This run uses the IHP SG13G2 PDK with a modified .lib file. The gates' delay, capacitance and power values were changed, so the results differ from those of the original IHP SG13G2. The other PDK files (.lef, .gds, wire RC) are unchanged.

## config.mk

```make
export PLATFORM = ihp-sg13g2
export DESIGN_NAME = exec_cont
export DESIGN_NICKNAME = d
export VERILOG_FILES = /design/src/rtl/exec_cont.sv
export SDC_FILE = /design/constraint.sdc
export NUM_CORES = 1
export LEC_CHECK = 0
export BUFFER_PORTS_ARGS = -buffer_cell sg13g2_buf_2
export CORE_ASPECT_RATIO = 1.25
export CORE_MARGIN = 22
export CORE_UTILIZATION = 56
export DETAILED_ROUTE_END_ITERATION = 7
export LIB_FILES = /design/modified/sg13g2_stdcell_typ_1p20V_25C.lib
export PLACE_DENSITY = 0.83
export SYNTH_ARGS = -nofsm -noshare
export SYNTH_HDL_FRONTEND = slang
export SYNTH_SLANG_ARGS = --single-unit
export TNS_END_PERCENT = 100
```

## constraint.sdc

```tcl
create_clock -name clk -period 2.31 [get_ports clk]
set_input_delay 0.231 -clock clk [delete_from_list [all_inputs] [get_ports clk]]
set_output_delay 0.231 -clock clk [all_outputs]
set_load 0.01 [all_outputs]
```

## src/rtl/exec_cont.sv

```systemverilog
// exec_cont: execute-stage controller of the accumulator processor.
// Takes an instruction {opcode[2:0], operand[AW-1:0]} from the stage register over a
// valid/ready handshake, sequences data-RAM reads and writes, and owns the accumulator
// and the zero and carry flags. Jumps request a PC reload. HLT stops the machine until
// the next reset.
//
// Ports:
//   clk, reset            system clock; asynchronous active-high reset
//   instr_valid, instr_in incoming instruction from the stage register
//   exec_ready            high only in IDLE; an instruction is accepted on valid & ready
//   dmem_en/we/addr/wdata data-RAM request (wdata is always the accumulator)
//   dmem_rdata            data-RAM read data, valid one cycle after the read request
//   pc_load, pc_load_val  one-cycle PC reload request and jump target
//   acc_out, z_flag, c_flag, halted  architectural state
// All outputs are decoded from registered state only.
module exec_cont #(
    parameter int unsigned DW = 8,
    parameter int unsigned AW = 5
) (
    input  logic          clk,
    input  logic          reset,
    input  logic          instr_valid,
    input  logic [AW+2:0] instr_in,
    output logic          exec_ready,
    output logic          dmem_en,
    output logic          dmem_we,
    output logic [AW-1:0] dmem_addr,
    output logic [DW-1:0] dmem_wdata,
    input  logic [DW-1:0] dmem_rdata,
    output logic          pc_load,
    output logic [AW-1:0] pc_load_val,
    output logic [DW-1:0] acc_out,
    output logic          z_flag,
    output logic          c_flag,
    output logic          halted
);

    localparam logic [2:0] OpNop = 3'b000;
    localparam logic [2:0] OpLda = 3'b001;
    localparam logic [2:0] OpSta = 3'b010;
    localparam logic [2:0] OpAdd = 3'b011;
    localparam logic [2:0] OpSub = 3'b100;
    localparam logic [2:0] OpJmp = 3'b101;
    localparam logic [2:0] OpJz  = 3'b110;
    localparam logic [2:0] OpHlt = 3'b111;

    typedef enum logic [2:0] {
        StIdle,
        StDecode,
        StMemRd,
        StExec,
        StWrite,
        StHalt
    } stateT;

    stateT         stateQ, stateD;
    logic [AW+2:0] irQ, irD;
    logic [DW-1:0] accQ, accD;
    logic          zQ, zD;
    logic          cQ, cD;

    logic [2:0]    opcode;
    logic [AW-1:0] operand;
    logic [DW:0]   sum;
    logic [DW:0]   diff;

    assign opcode  = irQ[AW+2:AW];
    assign operand = irQ[AW-1:0];

    // One extra bit carries out of the add; in the subtract it goes high exactly when
    // acc < rdata, which is the borrow.
    assign sum  = {1'b0, accQ} + {1'b0, dmem_rdata};
    assign diff = {1'b0, accQ} - {1'b0, dmem_rdata};

    // State register
    always_ff @(posedge clk or posedge reset) begin
        if (reset) begin
            stateQ <= StIdle;
            irQ    <= '0;
            accQ   <= '0;
            zQ     <= 1'b1;
            cQ     <= 1'b0;
        end else begin
            stateQ <= stateD;
            irQ    <= irD;
            accQ   <= accD;
            zQ     <= zD;
            cQ     <= cD;
        end
    end

    // Next-state and datapath update
    always_comb begin
        stateD = stateQ;
        irD    = irQ;
        accD   = accQ;
        zD     = zQ;
        cD     = cQ;
        unique case (stateQ)
            StIdle: begin
                if (instr_valid) begin
                    irD    = instr_in;
                    stateD = StDecode;
                end
            end
            StDecode: begin
                unique case (opcode)
                    OpLda, OpAdd, OpSub: stateD = StMemRd;
                    OpSta:               stateD = StWrite;
                    OpHlt:               stateD = StHalt;
                    default:             stateD = StIdle;  // NOP, JMP, JZ
                endcase
            end
            StMemRd: stateD = StExec;
            StExec: begin
                unique case (opcode)
                    OpAdd: {cD, accD} = sum;
                    OpSub: begin
                        accD = diff[DW-1:0];
                        cD   = diff[DW];
                    end
                    default: accD = dmem_rdata;  // LDA leaves carry alone
                endcase
                zD     = (accD == '0);
                stateD = StIdle;
            end
            StWrite: stateD = StIdle;
            StHalt:  stateD = StHalt;
            default: stateD = StIdle;
        endcase
    end

    // Moore output decode
    always_comb begin
        exec_ready  = 1'b0;
        dmem_en     = 1'b0;
        dmem_we     = 1'b0;
        dmem_addr   = '0;
        pc_load     = 1'b0;
        pc_load_val = '0;
        halted      = 1'b0;
        unique case (stateQ)
            StIdle: exec_ready = 1'b1;
            StDecode: begin
                if (opcode == OpJmp) begin
                    pc_load     = 1'b1;
                    pc_load_val = operand;
                end else if (opcode == OpJz) begin
                    pc_load     = zQ;
                    pc_load_val = operand;
                end
            end
            StMemRd: begin
                dmem_en   = 1'b1;
                dmem_addr = operand;
            end
            StWrite: begin
                dmem_en   = 1'b1;
                dmem_we   = 1'b1;
                dmem_addr = operand;
            end
            StHalt:  halted = 1'b1;
            default: ;
        endcase
    end

    assign dmem_wdata = accQ;
    assign acc_out    = accQ;
    assign z_flag     = zQ;
    assign c_flag     = cQ;

endmodule

```

## ihp-sg13g2_excerpts/config.mk

```make
# Excerpt of ihp-sg13g2/config.mk
# The design's config.mk overrides what is set with ?=.
export DONT_USE_CELLS += \
sg13g2_lgcp_1 \
sg13g2_sighold \
sg13g2_slgcp_1 \
sg13g2_dfrbp_2
export MIN_ROUTING_LAYER    ?= Metal2
export MAX_ROUTING_LAYER    ?= Metal5
```

## ihp-sg13g2_excerpts/tech.lef

```lef
# Excerpt of ihp-sg13g2/lef/sg13g2_tech.lef
LAYER Metal2
  TYPE ROUTING ;
  DIRECTION VERTICAL ;
  PITCH 0.48 ;
  WIDTH 0.20 ;
END Metal2
LAYER Metal3
  TYPE ROUTING ;
  DIRECTION HORIZONTAL ;
  PITCH 0.42 ;
  WIDTH 0.20 ;
END Metal3
LAYER Metal4
  TYPE ROUTING ;
  DIRECTION VERTICAL ;
  PITCH 0.48 ;
  WIDTH 0.20 ;
END Metal4
LAYER Metal5
  TYPE ROUTING ;
  DIRECTION HORIZONTAL ;
  PITCH 0.42 ;
  WIDTH 0.20 ;
END Metal5
# Excerpt of ihp-sg13g2/lef/sg13g2_stdcell.lef
SITE CoreSite
  CLASS CORE ;
  SIZE 0.48 BY 3.78 ;
END CoreSite
```

## ihp-sg13g2_excerpts/setRC.tcl

```tcl
# Excerpt of ihp-sg13g2/setRC.tcl
# Resistance in kohm and capacitance in pF, per um of wire. Final timing uses extracted values instead.
set_layer_rc -layer Metal2 -resistance 2.53519E-03 -capacitance 1.69121E-04
set_layer_rc -layer Metal3 -resistance 1.54329E-03 -capacitance 1.82832E-04
set_layer_rc -layer Metal4 -resistance 6.31424E-04 -capacitance 1.66454E-04
set_layer_rc -layer Metal5 -resistance 6.84051E-04 -capacitance 8.57431E-05
set_wire_rc -signal -resistance 2.07259E-03 -capacitance 1.73072E-04
set_wire_rc -clock -resistance 2.48603E-03 -capacitance 1.44812E-04
```

## ihp-sg13g2_excerpts/modified/cells.lib

```liberty
/* modified .lib (not the original values) */
/* An excerpt, not the whole library; the values are the modified ones that the flow read. It holds,
   for a selection of cell families, the type with the most instances after synthesis of the first
   run. Some cells of the worst setup path after synthesis of the first run are included. Some of
   that path's arcs have their delay table, with only the index points near the path's slews and
   loads. Of an arc's conditions, only those that set its delay on the path are kept. The other
   tables are samples, cut to their first index points. Other cells, attributes and tables are
   omitted. */
/* /design/modified/sg13g2_stdcell_typ_1p20V_25C.lib (modified) */
library (sg13g2_stdcell_typ_1p20V_25C) {
  delay_model : table_lookup;
  capacitive_load_unit (1,pf);
  leakage_power_unit : "1pW";
  time_unit : "1ns";
  voltage_unit : "1V";
  nom_voltage : 1.2;
  power_lut_template (POWER_7x7ds1) {
    variable_1 : input_transition_time;
    variable_2 : total_output_net_capacitance;
  }
  lu_table_template (TIMING_DELAY_7x7ds1) {
    variable_1 : input_net_transition;
    variable_2 : total_output_net_capacitance;
  }
  power_lut_template (passive_POWER_7x1ds1) {
    variable_1 : input_transition_time;
  }
  cell (sg13g2_a21oi_1) {
    area : 9.072;
    cell_leakage_power : 148.82;
    pin (Y) {
      direction : "output";
      function : "!((A1*A2)+B1)";
    }
    pin (A1) {
      direction : "input";
      capacitance : 0.00226044;
      rise_capacitance : 0.00223944;
      fall_capacitance : 0.00228144;
    }
    pin (A2) {
      direction : "input";
      capacitance : 0.00228712;
      rise_capacitance : 0.00232187;
      fall_capacitance : 0.00225237;
    }
    pin (B1) {
      direction : "input";
      capacitance : 0.00215872;
      rise_capacitance : 0.0022116;
      fall_capacitance : 0.00210584;
    }
  }
  cell (sg13g2_a221oi_1) {
    area : 14.5152;
    pin (Y) {
      direction : "output";
      function : "!((A1*A2)+(B1*B2)+C1)";
      timing () {
        related_pin : "B1";
        timing_sense : negative_unate;
        timing_type : combinational;
        when : "(A1 * !A2 * B2 * !C1)";
        cell_rise (TIMING_DELAY_7x7ds1) {
          index_1 ("0.0186, 0.0966");
          index_2 ("0.001, 0.0234, 0.039");
          values ( \
            "0.146016, 0.453235, 0.663694", \
            "0.186821, 0.498704, 0.710076" \
          );
        }
      }
    }
    pin (A1) {
      direction : "input";
      capacitance : 0.00222491;
      rise_capacitance : 0.00220594;
      fall_capacitance : 0.00224389;
    }
    pin (A2) {
      direction : "input";
      capacitance : 0.00225185;
      rise_capacitance : 0.00228807;
      fall_capacitance : 0.00221564;
    }
    pin (B1) {
      direction : "input";
      capacitance : 0.0021934;
      rise_capacitance : 0.00218716;
      fall_capacitance : 0.00219964;
    }
    pin (B2) {
      direction : "input";
      capacitance : 0.00226544;
      rise_capacitance : 0.00231394;
      fall_capacitance : 0.00221696;
    }
    pin (C1) {
      direction : "input";
      capacitance : 0.00214193;
      rise_capacitance : 0.00220003;
      fall_capacitance : 0.00208382;
    }
  }
  cell (sg13g2_and2_1) {
    area : 9.072;
    cell_leakage_power : 158.251;
    pin (X) {
      direction : "output";
      function : "(A*B)";
    }
    pin (A) {
      direction : "input";
      capacitance : 0.00246628;
      rise_capacitance : 0.00246804;
      fall_capacitance : 0.00246452;
    }
    pin (B) {
      direction : "input";
      capacitance : 0.00246004;
      rise_capacitance : 0.00251181;
      fall_capacitance : 0.00240826;
    }
  }
  cell (sg13g2_and4_1) {
    area : 14.5152;
    pin (X) {
      direction : "output";
      function : "(A*B*C*D)";
      timing () {
        related_pin : "A";
        timing_sense : positive_unate;
        timing_type : combinational;
        cell_rise (TIMING_DELAY_7x7ds1) {
          index_1 ("0.174, 0.3294");
          index_2 ("0.001, 0.0234, 0.039");
          values ( \
            "0.227374, 0.341408, 0.403225", \
            "0.277441, 0.394195, 0.456323" \
          );
        }
      }
    }
    pin (A) {
      direction : "input";
      capacitance : 0.00229868;
      rise_capacitance : 0.00228571;
      fall_capacitance : 0.00231165;
    }
    pin (B) {
      direction : "input";
      capacitance : 0.00242092;
      rise_capacitance : 0.00245435;
      fall_capacitance : 0.00238747;
    }
    pin (C) {
      direction : "input";
      capacitance : 0.00241645;
      rise_capacitance : 0.00245892;
      fall_capacitance : 0.00237399;
    }
    pin (D) {
      direction : "input";
      capacitance : 0.00242418;
      rise_capacitance : 0.0024758;
      fall_capacitance : 0.00237254;
    }
  }
  cell (sg13g2_buf_1) {
    area : 7.2576;
    cell_leakage_power : 159.96;
    pin (X) {
      direction : "output";
      function : "A";
      timing () {
        related_pin : "A";
        timing_sense : positive_unate;
        timing_type : combinational;
        cell_rise (TIMING_DELAY_7x7ds1) {
          index_1 ("0.0186, 0.0966, 0.174");
          index_2 ("0.001, 0.0234, 0.039");
          values ( \
            "0.055665, 0.129153, 0.177958", \
            "0.0929312, 0.167135, 0.21602", \
            "0.116243, 0.191272, 0.240064" \
          );
        }
      }
    }
    pin (A) {
      direction : "input";
      capacitance : 0.00255763;
      rise_capacitance : 0.00259078;
      fall_capacitance : 0.00252448;
    }
  }
  cell (sg13g2_dfrbpq_1) {
    area : 48.9888;
    cell_leakage_power : 490.095;
    pin (Q) {
      direction : "output";
      function : "IQ";
      timing () {
        related_pin : "CLK";
        timing_sense : non_unate;
        timing_type : rising_edge;
        cell_fall (TIMING_DELAY_7x7ds1) {
          index_1 ("0.0186, 0.0966, 0.174");
          index_2 ("0.0234, 0.039");
          values ( \
            "0.250942, 0.292477", \
            "0.296224, 0.337924", \
            "0.326528, 0.368183" \
          );
        }
      }
    }
    pin (CLK) {
      direction : "input";
      capacitance : 0.00246502;
      rise_capacitance : 0.00264272;
      fall_capacitance : 0.00225769;
      internal_power () {
        rise_power (passive_POWER_7x1ds1) {
          index_1 ("0.0186, 0.0966");
          values ( \
            "0.0082851, 0.00799537" \
          );
        }
      }
    }
    pin (D) {
      direction : "input";
      capacitance : 0.00126346;
      rise_capacitance : 0.00125448;
      fall_capacitance : 0.00127245;
    }
    pin (RESET_B) {
      direction : "input";
      capacitance : 0.00452713;
      rise_capacitance : 0.00453597;
      fall_capacitance : 0.00451976;
    }
    ff (IQ,IQN) {
      clear : "RESET_B'";
      clocked_on : "CLK";
      next_state : "D";
    }
  }
  cell (sg13g2_inv_1) {
    area : 5.4432;
    cell_leakage_power : 63.0032;
    pin (Y) {
      direction : "output";
      function : "!(A)";
    }
    pin (A) {
      direction : "input";
      capacitance : 0.00226529;
      rise_capacitance : 0.00230617;
      fall_capacitance : 0.00222441;
    }
  }
  cell (sg13g2_inv_2) {
    area : 7.2576;
    pin (Y) {
      direction : "output";
      function : "!(A)";
      timing () {
        related_pin : "A";
        timing_sense : negative_unate;
        timing_type : combinational;
        cell_fall (TIMING_DELAY_7x7ds1) {
          index_1 ("0.174, 0.3294");
          index_2 ("0.001, 0.0468, 0.078");
          values ( \
            "0.0721765, 0.253999, 0.328628", \
            "0.0906071, 0.339152, 0.435142" \
          );
        }
      }
    }
    pin (A) {
      direction : "input";
      capacitance : 0.00448316;
      rise_capacitance : 0.00456336;
      fall_capacitance : 0.00440295;
    }
  }
  cell (sg13g2_mux2_1) {
    area : 18.144;
    cell_leakage_power : 197.071;
    pin (X) {
      direction : "output";
      function : "(!S*A0)+(S*A1)";
      timing () {
        related_pin : "A0";
        timing_sense : positive_unate;
        timing_type : combinational;
        cell_rise (TIMING_DELAY_7x7ds1) {
          index_1 ("0.0186, 0.0966, 0.174");
          index_2 ("0.001, 0.0234");
          values ( \
            "0.0738744, 0.139909", \
            "0.107082, 0.173428", \
            "0.12968, 0.196861" \
          );
        }
      }
    }
    pin (A0) {
      direction : "input";
      capacitance : 0.00314202;
      rise_capacitance : 0.00319;
      fall_capacitance : 0.00309403;
    }
    pin (A1) {
      direction : "input";
      capacitance : 0.00325961;
      rise_capacitance : 0.0033074;
      fall_capacitance : 0.00321182;
    }
    pin (S) {
      direction : "input";
      capacitance : 0.00570685;
      rise_capacitance : 0.00575915;
      fall_capacitance : 0.00565455;
    }
  }
  cell (sg13g2_nand2_1) {
    area : 7.2576;
    cell_leakage_power : 73.121;
    pin (Y) {
      direction : "output";
      function : "!(A*B)";
      internal_power () {
        related_pin : "B";
        rise_power (POWER_7x7ds1) {
          index_1 ("0.0186, 0.0966");
          index_2 ("0.001, 0.0234");
          values ( \
            "0.00247441, 0.00266157", \
            "0.0022809, 0.00248889" \
          );
        }
      }
    }
    pin (A) {
      direction : "input";
      capacitance : 0.00251076;
      rise_capacitance : 0.00254705;
      fall_capacitance : 0.00247447;
    }
    pin (B) {
      direction : "input";
      capacitance : 0.00259096;
      rise_capacitance : 0.00269355;
      fall_capacitance : 0.00248837;
    }
  }
  cell (sg13g2_nand2b_1) {
    area : 9.072;
    pin (Y) {
      direction : "output";
      function : "!(!A_N*B)";
      timing () {
        related_pin : "A_N";
        timing_sense : positive_unate;
        timing_type : combinational;
        cell_fall (TIMING_DELAY_7x7ds1) {
          index_1 ("0.0186, 0.0966, 0.174, 0.3294");
          index_2 ("0.001, 0.0234");
          values ( \
            "0.0839514, 0.212639", \
            "0.12711, 0.256593", \
            "0.153886, 0.283766", \
            "0.191152, 0.322499" \
          );
        }
      }
    }
    pin (A_N) {
      direction : "input";
      capacitance : 0.0019507;
      rise_capacitance : 0.00197673;
      fall_capacitance : 0.00192467;
    }
    pin (B) {
      direction : "input";
      capacitance : 0.00263207;
      rise_capacitance : 0.00273503;
      fall_capacitance : 0.00252912;
    }
  }
  cell (sg13g2_nor2_1) {
    area : 7.2576;
    cell_leakage_power : 87.8989;
    pin (Y) {
      direction : "output";
      function : "!(A+B)";
    }
    pin (A) {
      direction : "input";
      capacitance : 0.00273661;
      rise_capacitance : 0.00271096;
      fall_capacitance : 0.00276226;
    }
    pin (B) {
      direction : "input";
      capacitance : 0.00262715;
      rise_capacitance : 0.00269349;
      fall_capacitance : 0.00256081;
    }
  }
  cell (sg13g2_nor4_1) {
    area : 10.8864;
    pin (Y) {
      direction : "output";
      function : "!(A+B+C+D)";
      timing () {
        related_pin : "B";
        timing_sense : negative_unate;
        timing_type : combinational;
        cell_fall (TIMING_DELAY_7x7ds1) {
          index_1 ("0.0966, 0.174");
          index_2 ("0.001, 0.0234");
          values ( \
            "0.0634913, 0.132079", \
            "0.0832221, 0.169401" \
          );
        }
      }
    }
    pin (A) {
      direction : "input";
      capacitance : 0.00268807;
      rise_capacitance : 0.00265716;
      fall_capacitance : 0.00271898;
    }
    pin (B) {
      direction : "input";
      capacitance : 0.0027027;
      rise_capacitance : 0.00269448;
      fall_capacitance : 0.00271091;
    }
    pin (C) {
      direction : "input";
      capacitance : 0.0026751;
      rise_capacitance : 0.00268755;
      fall_capacitance : 0.00266263;
    }
    pin (D) {
      direction : "input";
      capacitance : 0.00254933;
      rise_capacitance : 0.00263201;
      fall_capacitance : 0.00246666;
    }
  }
  cell (sg13g2_o21ai_1) {
    area : 9.072;
    cell_leakage_power : 101.312;
    pin (Y) {
      direction : "output";
      function : "!((A1+A2)*B1)";
      timing () {
        related_pin : "A1";
        timing_sense : negative_unate;
        timing_type : combinational;
        cell_rise (TIMING_DELAY_7x7ds1) {
          index_1 ("0.0186, 0.0966");
          index_2 ("0.001, 0.0234");
          values ( \
            "0.0969202, 0.324259", \
            "0.138255, 0.371246" \
          );
        }
      }
      internal_power () {
        related_pin : "B1";
        rise_power (POWER_7x7ds1) {
          index_1 ("0.0186, 0.0966, 0.174");
          index_2 ("0.001, 0.0234, 0.039");
          values ( \
            "0.00200232, 0.00260952, 0.00260051", \
            "0.00182099, 0.00233046, 0.00237654", \
            "0.0019963, 0.00215943, 0.00232065" \
          );
        }
      }
    }
    pin (A1) {
      direction : "input";
      capacitance : 0.00310183;
      rise_capacitance : 0.00318705;
      fall_capacitance : 0.00301661;
    }
    pin (A2) {
      direction : "input";
      capacitance : 0.00307335;
      rise_capacitance : 0.00324534;
      fall_capacitance : 0.00290137;
    }
    pin (B1) {
      direction : "input";
      capacitance : 0.00295286;
      rise_capacitance : 0.00303565;
      fall_capacitance : 0.00287007;
    }
  }
  cell (sg13g2_or2_1) {
    area : 9.072;
    cell_leakage_power : 116.044;
    pin (X) {
      direction : "output";
      function : "(A+B)";
      timing () {
        related_pin : "A";
        timing_sense : positive_unate;
        timing_type : combinational;
        cell_rise (TIMING_DELAY_7x7ds1) {
          index_1 ("0.0186, 0.0966");
          index_2 ("0.001, 0.0234, 0.039");
          values ( \
            "0.0586214, 0.127235, 0.172405", \
            "0.0972716, 0.166429, 0.211655" \
          );
        }
      }
    }
    pin (A) {
      direction : "input";
      capacitance : 0.00244406;
      rise_capacitance : 0.00243471;
      fall_capacitance : 0.00245341;
    }
    pin (B) {
      direction : "input";
      capacitance : 0.00227415;
      rise_capacitance : 0.00232547;
      fall_capacitance : 0.00222282;
    }
  }
  cell (sg13g2_xnor2_1) {
    area : 14.5152;
    cell_leakage_power : 188.924;
    pin (Y) {
      direction : "output";
      function : "!(A^B)";
      timing () {
        related_pin : "A";
        timing_sense : positive_unate;
        timing_type : combinational;
        when : "B";
        cell_fall (TIMING_DELAY_7x7ds1) {
          index_1 ("0.0186, 0.0966");
          index_2 ("0.001, 0.0234");
          values ( \
            "0.0897032, 0.211617", \
            "0.134485, 0.256654" \
          );
        }
      }
    }
    pin (A) {
      direction : "input";
      capacitance : 0.0062964;
      rise_capacitance : 0.00633358;
      fall_capacitance : 0.00625923;
    }
    pin (B) {
      direction : "input";
      capacitance : 0.00569891;
      rise_capacitance : 0.00572276;
      fall_capacitance : 0.00567505;
    }
  }
}
```

Results with the modified .lib:
Word-level counts from Yosys, hierarchy flattened

Index checks and enable logic that the tools add are counted.

Add/sub/neg operators: 2
Equality and inequality tests: 13
Mux-type cells: 17
Reductions and logical operators: 7

Operator list:

| operator                                            | number |
|---|---|
| two-way mux 5 bit                                   | 4 |
| equality test 3 bit, second input constant          | 6 |
| one-hot mux 8 bit (2 select lines)                  | 1 |
| equality test 3 x 2 -> 1 bit, second input constant | 4 |
| one-hot mux 3 bit (4 select lines)                  | 1 |
| adder 8 x 8 -> 9 bit                                | 1 |
| one-hot mux 3 bit (3 select lines)                  | 1 |
| subtractor 8 x 8 -> 9 bit                           | 1 |
| zero test 8 bit                                     | 1 |
| two-way mux 8 bit                                   | 1 |
| two-way mux 1 bit                                   | 7 |
| equality test 3 x 1 -> 1 bit, second input constant | 2 |
| AND reduction 2 bit                                 | 2 |
| zero test 3 bit                                     | 1 |
| two-way mux 3 bit                                   | 1 |
| OR reduction 3 bit                                  | 1 |
| inequality test 2 bit, second input constant        | 1 |
| one-hot mux 1 bit (2 select lines)                  | 1 |
| nonzero test 2 bit                                  | 1 |
| OR reduction 2 bit                                  | 1 |

Register bits after elaboration: 21
Input bits: 19
Output and inout port bits: 33
Logic and storage cells: 44

Logic depth before layout (Yosys ltp)

Gate-level depths: netlist of the first run.

Word-level depth: 4
Gate-level depth with buffers: 11
Gate-level depth less buffers: 9

Least setup slack after synthesis of the first run

OpenSTA, ideal clock, no wires.

Path type: reg-to-reg
From: register accQ[0], in the netlist acc_out[0]
To: register zQ, in the netlist z_flag
Arrival: 1.914 ns
Required time: 2.145 ns
Slack: 0.231 ns
Cell stages (with the launch flop): 10
Period minus slack after synthesis: 2.079 ns
Cells stage by stage: dfrbpq_1 > nand2b_1 > a221oi_1 > inv_2 > a221oi_1 > nor4_1 > xnor2_1 > a221oi_1 > and4_1 > a22oi_1

Longest elaborated chain between the ends: 4
Elaborated cells between the ends (all ways): 5
Classes of those cells: add/sub (2); mux (2); reduce/logical (1)

RTL lines:

| item                                                                     | RTL line | RTL |
|---|---|---|
| from (decl)                                                              | 58       | `logic [DW-1:0] accQ, accD;` |
| from (signal assigned)                                                   | 80       | `accQ <= '0;` |
| from (signal assigned)                                                   | 86       | `accQ <= accD;` |
| subtractor 8 x 8 -> 9 bit / adder 8 x 8 -> 9 bit (equally long branches) | 73, 72   |  |
| one-hot mux 8 bit (2 select lines) *                                     | 116      | `unique case (opcode)` |
| two-way mux 8 bit *                                                      | 99       | `unique case (stateQ)` |
| zero test 8 bit *                                                        | 124      | `zD = (accD == '0);` |
| to (signal assigned)                                                     | 87       | `zQ <= zD;` |
| to (decl)                                                                | 59       | `logic zQ, zD;` |

Mark *: on every way between the ends. The rest lies on a longest branch, timed or not. The select of a mux whose other input is x is not followed.
A chain may end at the register's enable or synchronous reset.

Worst setup path in the final report of the first run

From: register accQ[1], in the netlist acc_out[1]
To: register zQ, in the netlist z_flag

Same word-level chain as after synthesis.

Cells and area after synthesis of the first run, for the excerpt's cell types

Cells by type:

| library cell                  | number | total area (um2) |
|---|---|---|
| nand2_1                       | 36     | 261.3 |
| o21ai_1                       | 30     | 272.2 |
| nor2_1                        | 24     | 174.2 |
| dfrbpq_1                      | 21     | 1,028.8 |
| and2_1                        | 16     | 145.2 |
| nand2b_1                      | 15     | 136.1 |
| a21oi_1                       | 14     | 127.0 |
| buf_1                         | 14     | 101.6 |
| inv_1                         | 13     | 70.8 |
| a221oi_1                      | 12     | 174.2 |
| mux2_1                        | 11     | 199.6 |
| xnor2_1                       | 7      | 101.6 |
| and4_1                        | 3      | 43.5 |
| nor4_1                        | 2      | 21.8 |
| or2_1                         | 2      | 18.1 |
| inv_2                         | 1      | 7.3 |
| types not in the excerpt (16) | 47     | 569.6 |
| all cells                     | 268    | 3,452.7 |

Slew, load and delay along the worst setup path after synthesis of the first run

OpenSTA, ideal clock, no wires.

Path type: reg-to-reg
Launch clock arrival: 0.0000 ns

Arc by arc:

| library cell | timing arc | edge in and out | input slew (ns) | load (pF) | arc delay (ns) | arrival at the output (ns) |
|---|---|---|---|---|---|---|
| dfrbpq_1     | CLK -> Q   | rise -> fall    | 0.0000          | 0.0386    | 0.2806         | 0.2806 |
| nand2b_1     | A_N -> Y   | fall -> fall    | 0.1487          | 0.0051    | 0.1690         | 0.4496 |
| a221oi_1     | B2 -> Y    | fall -> rise    | 0.0645          | 0.0105    | 0.3204         | 0.7701 |
| inv_2        | A -> Y     | rise -> fall    | 0.3059          | 0.0089    | 0.1289         | 0.8990 |
| a221oi_1     | A1 -> Y    | fall -> rise    | 0.1014          | 0.0027    | 0.2321         | 1.1310 |
| nor4_1       | B -> Y     | rise -> fall    | 0.1625          | 0.0108    | 0.1167         | 1.2477 |
| xnor2_1      | A -> Y     | fall -> fall    | 0.0787          | 0.0022    | 0.1307         | 1.3784 |
| a221oi_1     | B1 -> Y    | fall -> rise    | 0.0730          | 0.0045    | 0.2230         | 1.6014 |
| and4_1       | A -> X     | rise -> rise    | 0.1932          | 0.0023    | 0.2402         | 1.8416 |
| a22oi_1      | B2 -> Y    | rise -> fall    | 0.0540          | 0.0013    | 0.0724         | 1.9140 |

Arrival: 1.9140 ns
Required time: 2.1448 ns
Slack: 0.2308 ns

Results with the modified .lib:
==> flow_summary.yaml, run 1 <==
run_status:
  status: "finished, violations left"
  violations: "negative setup slack"
clock_tree:
  insertion_delay_ns: 0.22
  clk_pin_slew_ns: 0.05
  root_buffer: "buf_4"
  ctsHoldBuffers: 0
  clock_sinks: 21
  cts_made_buffers: 5
  ctsLongestPathBuffers: 2
  cts_tree: "built"
  htreeDepth: 2
power:
  total_power_mw: 2.11
  irDropWorstVdd_mv: 6.76
  p_per_area_mw_per_mm2: 501
  leakagePower_nw: 132
drt:
  dr_wl_metal3_um: 3140
  metal4WireLength_um: 626
  firstDrtPassIters: 4
  vias_per_cell: 6.08
  wl_metal2_um: 4260
  wire_per_inst_um: 22.7
  drcViolationCount: 0
  vias: 2153
  wl_um: 8030
  drt-initial-drc-count: 212
  drtAntennaViolNets: 0
timing:
  timing.hold.ws_ns: 0.215
  worstMarginPinSlew_ns: 0.491
  final_max_slew_viol_count: 0
  rsz0062_at_grt: "yes"
  drv_fanout: 0
  period_share: 1.02
  setup_ws_ns: -0.0550
  max_freq_mhz: 423
  finalSetupViolCount: 1
  hold_violations: 0
  fin_crit_ns: 2.36
  slew_headroom: 0.804
  clock_skew_ns: 0.00849
critical_path:
  cp-start-kind: "flop"
  cp_data_arrival_time_ns: 2.43
  crit_required_ns: 2.38
  worstSetupPathType: "reg -> reg"
  crit_path_top_delay_cell: "a221oi_1"
  path_cells: "buf_8 -> nand2b_2 -> a221oi_1 -> inv_2 -> a221oi_1 -> nor4_2 -> xnor2_1 -> a221oi_1 -> and4_1 -> a22oi_1"
  cp_top_family: "compound AO/OA/AOI/OAI gates"
  setup.worst_path.end_class: "flop"
  critical-path-max-stage-delay_ns: 0.33
  rr_startpoint: "acc_out[1]"
  worstSetupStartpoint: "acc_out[1]"
  cp_num_cells: 10
  path_common_cell: "a221oi_1"
  regToRegSetupSlack_ns: -0.05
  reg2reg_depth: 10
  critPathBufInv: 2
  endpoint: "z_flag"
  rr_endpoint: "z_flag"
  crit_path_max_fanout: 4
synthesis:
  synth_warnings: 1
  synth_area_sq_mm: 0.00345
  syn-instance-count: 268
  synth_comb_area_leader: "simple AND/OR/NAND/NOR gates"
  synthMuxAreaShare: 0.0799
  ys_ff_latch: 21
  synthXorXnorAreaFrac: 0.0294
  synth_area_per_cell_sq_um: 12.9
  yosysUniqueCellTypes: 32
  synth_compound_area_frac: 0.206
  synth_nets: 287
  yosysSeqAreaShare: 0.298
  synth-simple-area-share: 0.321
grt:
  grt_antenna_before_repair: 0
  grt_pass1_wl_um: 12600
  grt_overflow: 0
  grtUsageTotal: 0.0752
  grt_pass1_vias: 2030
  grt_max_degree: 9
place:
  portBuffers: 51
  hpwl_um: 6460
  dp_cells: 333
  place_area_sq_mm: 0.00400
  place.gp.congestion: 0.542
final_layout:
  drive_above_1_share: 0.195
  multi_input_area_sq_mm: 0.00221
  fin_util: 0.692
  areaGrowthSynthToFinish_pct: 22.1
  antennaDiodeCount: 0
  finalNonFillerCells: 354
  fillers: 317
  fin_nets: 372
  final_area_sq_mm: 0.00421
  regArea_sq_mm: 0.00103
floorplanning:
  rows: 23
  initial_core_util: 0.567
  chipHeight_um: 132
  core_sq_mm: 0.00609
  die_area_sq_mm: 0.0151
  die_x_um: 114
  ios: 52
  tap-cell-count: 0
worst_hold_path:
  holdCritPathClass: "in -> reg"
job:
  cap_viol_max_count: 0
==> cells by family after synthesis <==
kind of cell,after synthesis
and+or+nand+nor,129
AOI/OAI and AO/OA,67
buffers and inverters,31
DFF,21
muxes,13
xor gates and xnor gates,7
==> placed cells by master, fill, tap and decap left out, types with 3 or more instances in the layout <==
cell and instances:
a21oi_1 14, inv_1 13, and4_1 3, a221oi_1 12, nand2b_1 15, dfrbpq_1 20, nor2b_1 11, nand3_1 5
a21oi_2 3, mux2_1 11, and2_1 16, buf_4 5, a22oi_1 4, buf_2 54, nor3_1 7, xnor2_1 7
nand2_1 36, a21o_1 4, buf_1 43, o21ai_1 30, nor2_1 24
==> state kept, by name, indices dropped and copies added, names as in the netlist <==
register  flops
acc_out       8
c_flag        1
irQ           8
stateQ        3
z_flag        1
==> stage by stage <==
stage                     setup WS, ns  setup TNS [ns]
after floorplan                  0.231               0
after global placement          0.0396               0
after detailed placement       -0.0862          -0.121
after CTS                      0.00702               0
after global routing            -0.223          -0.661
final                          -0.0550         -0.0550
==> synth_stat cells, drive strengths merged <==
library cell / instances / area, sq um
nor3: 7 / 63.5
and4: 3 / 43.5
nand3b: 1 / 12.7
a22oi: 4 / 43.4
or2: 2 / 18.1
nor2b: 11 / 99.8
and3: 1 / 12.7
or3: 1 / 12.7
xnor2: 7 / 102
inv: 14 / 78.0
nand2b: 17 / 165
nor2: 25 / 185
nand3: 5 / 45.4
nor4: 2 / 21.8
a21o: 4 / 50.8
mux4: 2 / 76.2
buf: 17 / 149
and2: 16 / 145
o21ai: 30 / 272
nand4: 2 / 21.8
a21oi: 17 / 171
mux2: 11 / 200
dfrbpq: 21 / 1030
nand2: 36 / 261
a221oi: 12 / 174
==> what timing repair did <==
action	in CTS	in global routing
pin swaps	8	9
gates resized for setup	3	1
setup buffers	6	7
setup endpoints to repair	3	4
==> how the worst min path moves through the flow <==
stage / startpoint / endpoint / slack (ns) / cells after the start
finish: instr_in[6] / irQ[6] / 0.21 / 2
global route: instr_in[6] / irQ[6] / 0.19 / 2
CTS: instr_in[6] / irQ[6] / 0.20 / 2
detailed placement: irQ[1] / irQ[1] / 0.37 / 1
global placement: irQ[0] / irQ[0] / 0.36 / 1
floorplan: irQ[0] / irQ[0] / 0.35 / 1
==> power by group <==
part           internal [mW]  switching, mW  total [mW]
Sequential             0.544          0.109       0.653
Clock                 0.0940         0.0805       0.175
Combinational          0.601          0.684        1.28
==> metal layers <==
metal | vias up | GRT usage | part of all wire
Metal1 | 1115 | - | -
Metal2 | 938 | 0.207 | 0.53
Metal3 | 100 | 0.105 | 0.39
Metal4 | 0 | 0.000317 | 0.078
Metal5 | - | 0 | 0
==> area by class of cell <==
type | count | share of cell area
timing repair buffer | 95 | 0.191
multi-input combinational | 216 | 0.524
inverter | 14 | 0.0185
clock buffer | 8 | 0.0224
sequential | 21 | 0.245
No activity file was read; power rests on OpenSTA's default activity.
==> run 2, diff against run 1 <==
--- a/config.mk
+++ b/config.mk
@@ -7,11 +7,10 @@
 export LEC_CHECK = 0
 export BUFFER_PORTS_ARGS = -buffer_cell sg13g2_buf_2
 export CORE_ASPECT_RATIO = 1.25
-export CORE_MARGIN = 22
-export CORE_UTILIZATION = 56
+export CORE_UTILIZATION = 50
 export DETAILED_ROUTE_END_ITERATION = 7
 export LIB_FILES = /design/modified/sg13g2_stdcell_typ_1p20V_25C.lib
-export PLACE_DENSITY = 0.83
+export PLACE_DENSITY = 0.75
 export SYNTH_ARGS = -nofsm -noshare
 export SYNTH_HDL_FRONTEND = slang
 export SYNTH_SLANG_ARGS = --single-unit
Results with the modified .lib:
==> run 2 against run 1 <==
- the flow now finishes without violations
- wire length shrank 5.8%
- power shrank 3.1%
- count of clock-buffer cells in the layout is the same
- critical path depth is the same
- clock skew shrank 0.0034 ns
- utilization shrank 8.0 points
- maximum frequency grew 9.2%
- first-iteration DRC count shrank 44%
- setup slack gained 0.20 ns
- via count shrank 7.1%
- critical path type unchanged
- critical endpoint unchanged
- highest routed layer unchanged
==> flow_summary.yaml, run 2 (same netlist as run 1, synthesis figures left out) <==
run_status:
  status: "complete, no violations"
critical_path:
  path_cells: "a22oi_1 -> o21ai_1 -> a221oi_1 -> buf_2 -> a21oi_2 -> a21oi_1 -> o21ai_1 -> a221oi_1 -> and4_1 -> a22oi_1"
  endpoint: "z_flag"
  crit_path_max_fanout: 5
  crit_required_ns: 2.37
  critical-path-max-stage-delay_ns: 0.28
  worstSetupStartpoint: "acc_out[2]"
  rr_endpoint: "z_flag"
  setup.worst_path.end_class: "flop"
  cp_data_arrival_time_ns: 2.23
  worstSetupPathType: "reg -> reg"
  cp-start-kind: "flop"
  rr_startpoint: "acc_out[2]"
  reg2reg_depth: 10
  regToRegSetupSlack_ns: 0.14
  crit_path_top_delay_cell: "a221oi_1"
clock_tree:
  cts_made_buffers: 5
  ctsLongestPathBuffers: 2
  cts_tree: "built"
  htreeDepth: 2
  clock_sinks: 21
  ctsHoldBuffers: 0
  root_buffer: "buf_4"
  clk_pin_slew_ns: 0.05
  insertion_delay_ns: 0.22
grt:
  grt_overflow: 0
  grt_max_degree: 9
  grt_pass1_wl_um: 12300
  grt_pass1_vias: 2009
  grt_antenna_before_repair: 0
  grtUsageTotal: 0.0774
drt:
  wl_um: 7560
  vias_per_cell: 5.89
  drtAntennaViolNets: 0
  drcViolationCount: 0
  vias: 2001
  wire_per_inst_um: 22.2
  drt-initial-drc-count: 118
  firstDrtPassIters: 4
timing:
  fin_crit_ns: 2.17
  hold_violations: 0
  drv_fanout: 0
  fin_setup_tns_ns: 0
  rsz0062_at_grt: "yes"
  period_share: 0.937
  finalSetupViolCount: 0
  max_freq_mhz: 462
  slew_headroom: 0.824
  clock_skew_ns: 0.00513
  worstMarginPinSlew_ns: 0.442
  final_max_slew_viol_count: 0
final_layout:
  fin_nets: 358
  drive_above_1_share: 0.206
  finalNonFillerCells: 340
  final_cell_mix: "buf_2 (53), nand2_1 (36), buf_1 (31)"
  areaGrowthSynthToFinish_pct: 18.8
  antennaDiodeCount: 0
  final_common_cell: "buf_2"
floorplanning:
  tap-cell-count: 0
  ios: 52
  chipHeight_um: 128
  rows: 24
  initial_core_util: 0.515
  core_sq_mm: 0.00671
  die_x_um: 109
  die_area_sq_mm: 0.0140
power:
  sw_frac_of_total: 0.412
  clock_power_share: 0.084
  seqPwrFrac: 0.321
  p_per_area_mw_per_mm2: 499
  p_int_mw: 1.20
  netSwitchingPower_mw: 0.844
  irDropWorstVdd_mv: 4.98
  leakagePower_nw: 159
  combPwrFrac: 0.595
  total_power_mw: 2.05
place:
  portBuffers: 51
  place.gp.congestion: 0.522
  hpwl_um: 6240
  dp_cells: 331
worst_hold_path:
  holdCritPathClass: "in -> reg"
job:
  cap_viol_max_count: 0
-- run 2: cell count changes in the layout (fill, tap and decap cells not counted), sizes merged --
cell	change
buf	-14
-- run 2: repair_timing --
item | CTS | global route
setup endpoints to repair | 0 | 3
resized for setup | 0 | 5
setup buffers | 0 | 1
-- run 2: worst min-delay path by stage --
stage / slack (ns) / depth (start not counted) / to / startpoint
6_report: 0.21 / 2 / irQ[7] / instr_in[7]
5_1_grt: 0.19 / 2 / irQ[2] / instr_in[2]
4_1_cts: 0.20 / 2 / irQ[7] / instr_in[7]
3_5_place_dp: 0.36 / 1 / irQ[3] / irQ[3]
3_3_place_gp: 0.36 / 1 / irQ[1] / irQ[1]
2_1_floorplan: 0.35 / 1 / irQ[0] / irQ[0]
-- run 2: per-stage QoR --
stage | worst slack, ns | util | hold slack (ns) | cell area (sq um)
global placement | 0.0794 | 0.594 | 0.358 | 3980
CTS | 0.0901 | 0.608 | 0.205 | 4080
detailed placement | -0.00972 | 0.594 | 0.365 | 3980
global route | -0.0628 | 0.611 | 0.193 | 4100
finish | 0.145 | 0.611 | 0.211 | 4100
floorplan | 0.231 | - | 0.345 | 3450
-- run 2: power groups by stage --
| stage | clock (mW) | sequential [mW] | combinational (mW) |
|---|---|---|---|
| detailed placement | 0 | 0.661 | 1.20 |
| global route | 0.192 | 0.681 | 1.36 |
| finish | 0.173 | 0.657 | 1.22 |
| floorplan | 0 | 0.678 | 0.769 |
| CTS | 0.177 | 0.656 | 1.21 |
| global placement | 0 | 0.655 | 1.18 |
-- run 2: layout make-up --
| cell class | count | area [sq um] |
|---|---|---|
| fillers | 408 | 2610 |
| multi-input cells | 216 | 2210 |
| flip-flops and latches | 21 | 1030 |
| repair buffers | 81 | 684 |
| clock buffers | 8 | 94.3 |
| inverters | 14 | 78.0 |
-- run 2: metal layers --
metal	up-vias	track usage	share of wire	wire (um)
Metal1	1090	-	-	-
Metal2	871	0.220	0.56	4250
Metal3	40	0.107	0.41	3070
Metal4	0	0	0.032	240
Metal5	-	0	0	0
-- run 2: critical path: cells and delay by family, from the launching register on --
kind                   cells  cell delay [ns]
and+or+nand+nor            1             0.27
buffers and inverters      1             0.19
DFF                        1             0.25
AOI/OAI and AO/OA          8             1.32
==> run 3, diff against run 2 <==
==> constraint.sdc (replaced) <==
create_clock -name clk -period 2.2 [get_ports clk]
set_input_delay 0.22 -clock clk [delete_from_list [all_inputs] [get_ports clk]]
set_output_delay 0.22 -clock clk [all_outputs]
set_load 0.01 [all_outputs]
Results with the modified .lib:
==> run 3 against run 2 <==
- the flow now finishes with violations (negative setup slack)
- clock power rose by 6%
- via count up 5.1%
- final area rose by 3.6%
- final cell count increased by 5.3%
- global-route usage rose by 0.082 points
- count of clock-buffer cells in the layout unchanged
- critical path type unchanged
- sequential share of layout area decreased by 0.92 points
- maximum frequency is 3.5% lower
- power is 7.9% higher
- register-to-register slack worse by 0.19 ns
- clock skew shrank 0.00097 ns
- utilization up 2.2 points
==> flow_summary.yaml, run 3 (same netlist as run 1, synthesis figures left out) <==
power:
  leakagePower_nw: 160
  irDropWorstVdd_mv: 5.53
  p_per_area_mw_per_mm2: 520
critical_path:
  crit_path_max_fanout: 4
  cp-start-kind: "flop"
  rr_startpoint: "acc_out[1]"
  path_cells: "nand2b_2 -> a221oi_1 -> inv_2 -> a221oi_1 -> nor4_2 -> xnor2_1 -> a221oi_1 -> and4_1 -> a22oi_1"
  worstSetupPathType: "reg -> reg"
  rr_endpoint: "z_flag"
  reg2reg_depth: 9
  path_common_cell: "a221oi_1"
  crit_path_top_delay_cell: "a221oi_1"
  setup.worst_path.end_class: "flop"
  cp_data_arrival_time_ns: 2.30
  crit_required_ns: 2.26
  critical-path-max-stage-delay_ns: 0.32
  regToRegSetupSlack_ns: -0.04
run_status:
  status: "finished, violations left"
  violations: "negative setup slack"
clock_tree:
  clk_pin_slew_ns: 0.05
  cts_made_buffers: 5
  cts_tree: "built"
  root_buffer: "buf_4"
  ctsLongestPathBuffers: 2
  insertion_delay_ns: 0.21
  htreeDepth: 2
  clock_sinks: 21
worst_hold_path:
  hold-path-cell-count: 2
  min_from: "instr_in[0]"
  hold_end: "irQ[0]"
  holdCritPathClass: "in -> reg"
final_layout:
  final_common_cell: "buf_2"
  final_cell_mix: "buf_2 (55), buf_1 (47), nand2_1 (36)"
  antennaDiodeCount: 0
  areaGrowthSynthToFinish_pct: 23.0
  fin_nets: 376
  finalNonFillerCells: 358
  fin_util: 0.633
  drive_above_1_share: 0.204
  final_area_sq_mm: 0.00425
floorplanning:
  initial_core_util: 0.515
  core_sq_mm: 0.00671
  ios: 52
  die_area_sq_mm: 0.0140
  tap-cell-count: 0
  rows: 24
  die_x_um: 109
  chipHeight_um: 128
timing:
  max_freq_mhz: 446
  finalSetupViolCount: 1
  clock_skew_ns: 0.00416
  period_share: 1.02
  fin_crit_ns: 2.24
  setup_ws_ns: -0.0437
  hold_violations: 0
  final_max_slew_viol_count: 0
  rsz0062_at_grt: "yes"
  slew_headroom: 0.817
  worstMarginPinSlew_ns: 0.458
  drv_fanout: 0
grt:
  grt_pass1_wl_um: 12500
  grt_max_degree: 9
  grt_overflow: 0
  grt_antenna_before_repair: 0
  grtUsageTotal: 0.0782
  grt_pass1_vias: 2051
drt:
  vias_per_cell: 5.87
  wire_per_inst_um: 21.6
  wl_metal2_um: 4420
  vias: 2103
  wl_um: 7720
  drtAntennaViolNets: 0
  drcViolationCount: 0
  metal4WireLength_um: 271
  dr_wl_metal3_um: 3030
  drt-initial-drc-count: 108
  firstDrtPassIters: 4
place:
  portBuffers: 51
  place.gp.congestion: 0.522
  hpwl_um: 6350
  place_area_sq_mm: 0.00408
  dp_cells: 344
  preCtsSetupSlack_ns: -0.112
job:
  cap_viol_max_count: 0
## run 3: changes by cell type in the layout (fill, tap and decap cells not counted), sizes merged
cell	before	now
buf	89	107
## run 3: cell type report
type | count | area (sq um)
clock buffers | 8 | 94.3
flip-flops and latches | 21 | 1030
multi-input cells | 216 | 2220
fillers | 366 | 2460
inverters | 14 | 78.0
repair buffers | 99 | 818
## run 3: how the worst max path moves through the flow
stage	from	end	slack (ns)	cells after the start
global route	acc_out[1]	z_flag	-0.18	9
floorplan	acc_out[0]	z_flag	0.12	9
finish	acc_out[1]	z_flag	-0.04	9
CTS	acc_out[1]	z_flag	0.05	9
global placement	dmem_rdata[1]	z_flag	-0.01	11
detailed placement	dmem_rdata[1]	z_flag	-0.11	11
## run 3: where the power goes
group	total (mW)	internal [mW]	switching (mW)
sequential	0.677	0.573	0.104
combinational	1.35	0.625	0.725
clock	0.183	0.0987	0.0840
total	2.21	1.30	0.913
## run 3: repair_timing
action,in CTS,in global routing
gates resized for setup,1,5
setup endpoints to repair,2,5
setup buffers,0,6
pin swaps,0,10
hold buffers,0,0
## run 3: worst max-delay path, delay by kind of cell (launching register included)
kind	cells	cell delay [ns]
AOI/OAI and AO/OA	4	0.99
and+or+nand+nor	3	0.57
DFF	1	0.24
xor gates and xnor gates	1	0.15
buffers and inverters	1	0.14
## run 3: layer usage
| metal | up-vias | share of wire | track usage |
|---|---|---|---|
| Metal5 | - | 0 | 0 |
| Metal4 | 0 | 0.035 | 0 |
| Metal3 | 49 | 0.39 | 0.104 |
| Metal2 | 929 | 0.57 | 0.230 |
| Metal1 | 1125 | - | - |
## run 3: metrics by stage
stage               setup TNS (ns)  total power, mW  hold WS (ns)
floorplan                        0             1.52         0.345
global placement           -0.0113             1.96         0.358
detailed placement          -0.258             1.98         0.364
CTS                              0             2.18         0.197
global route                -0.343             2.40         0.185
finish                     -0.0437             2.21         0.206
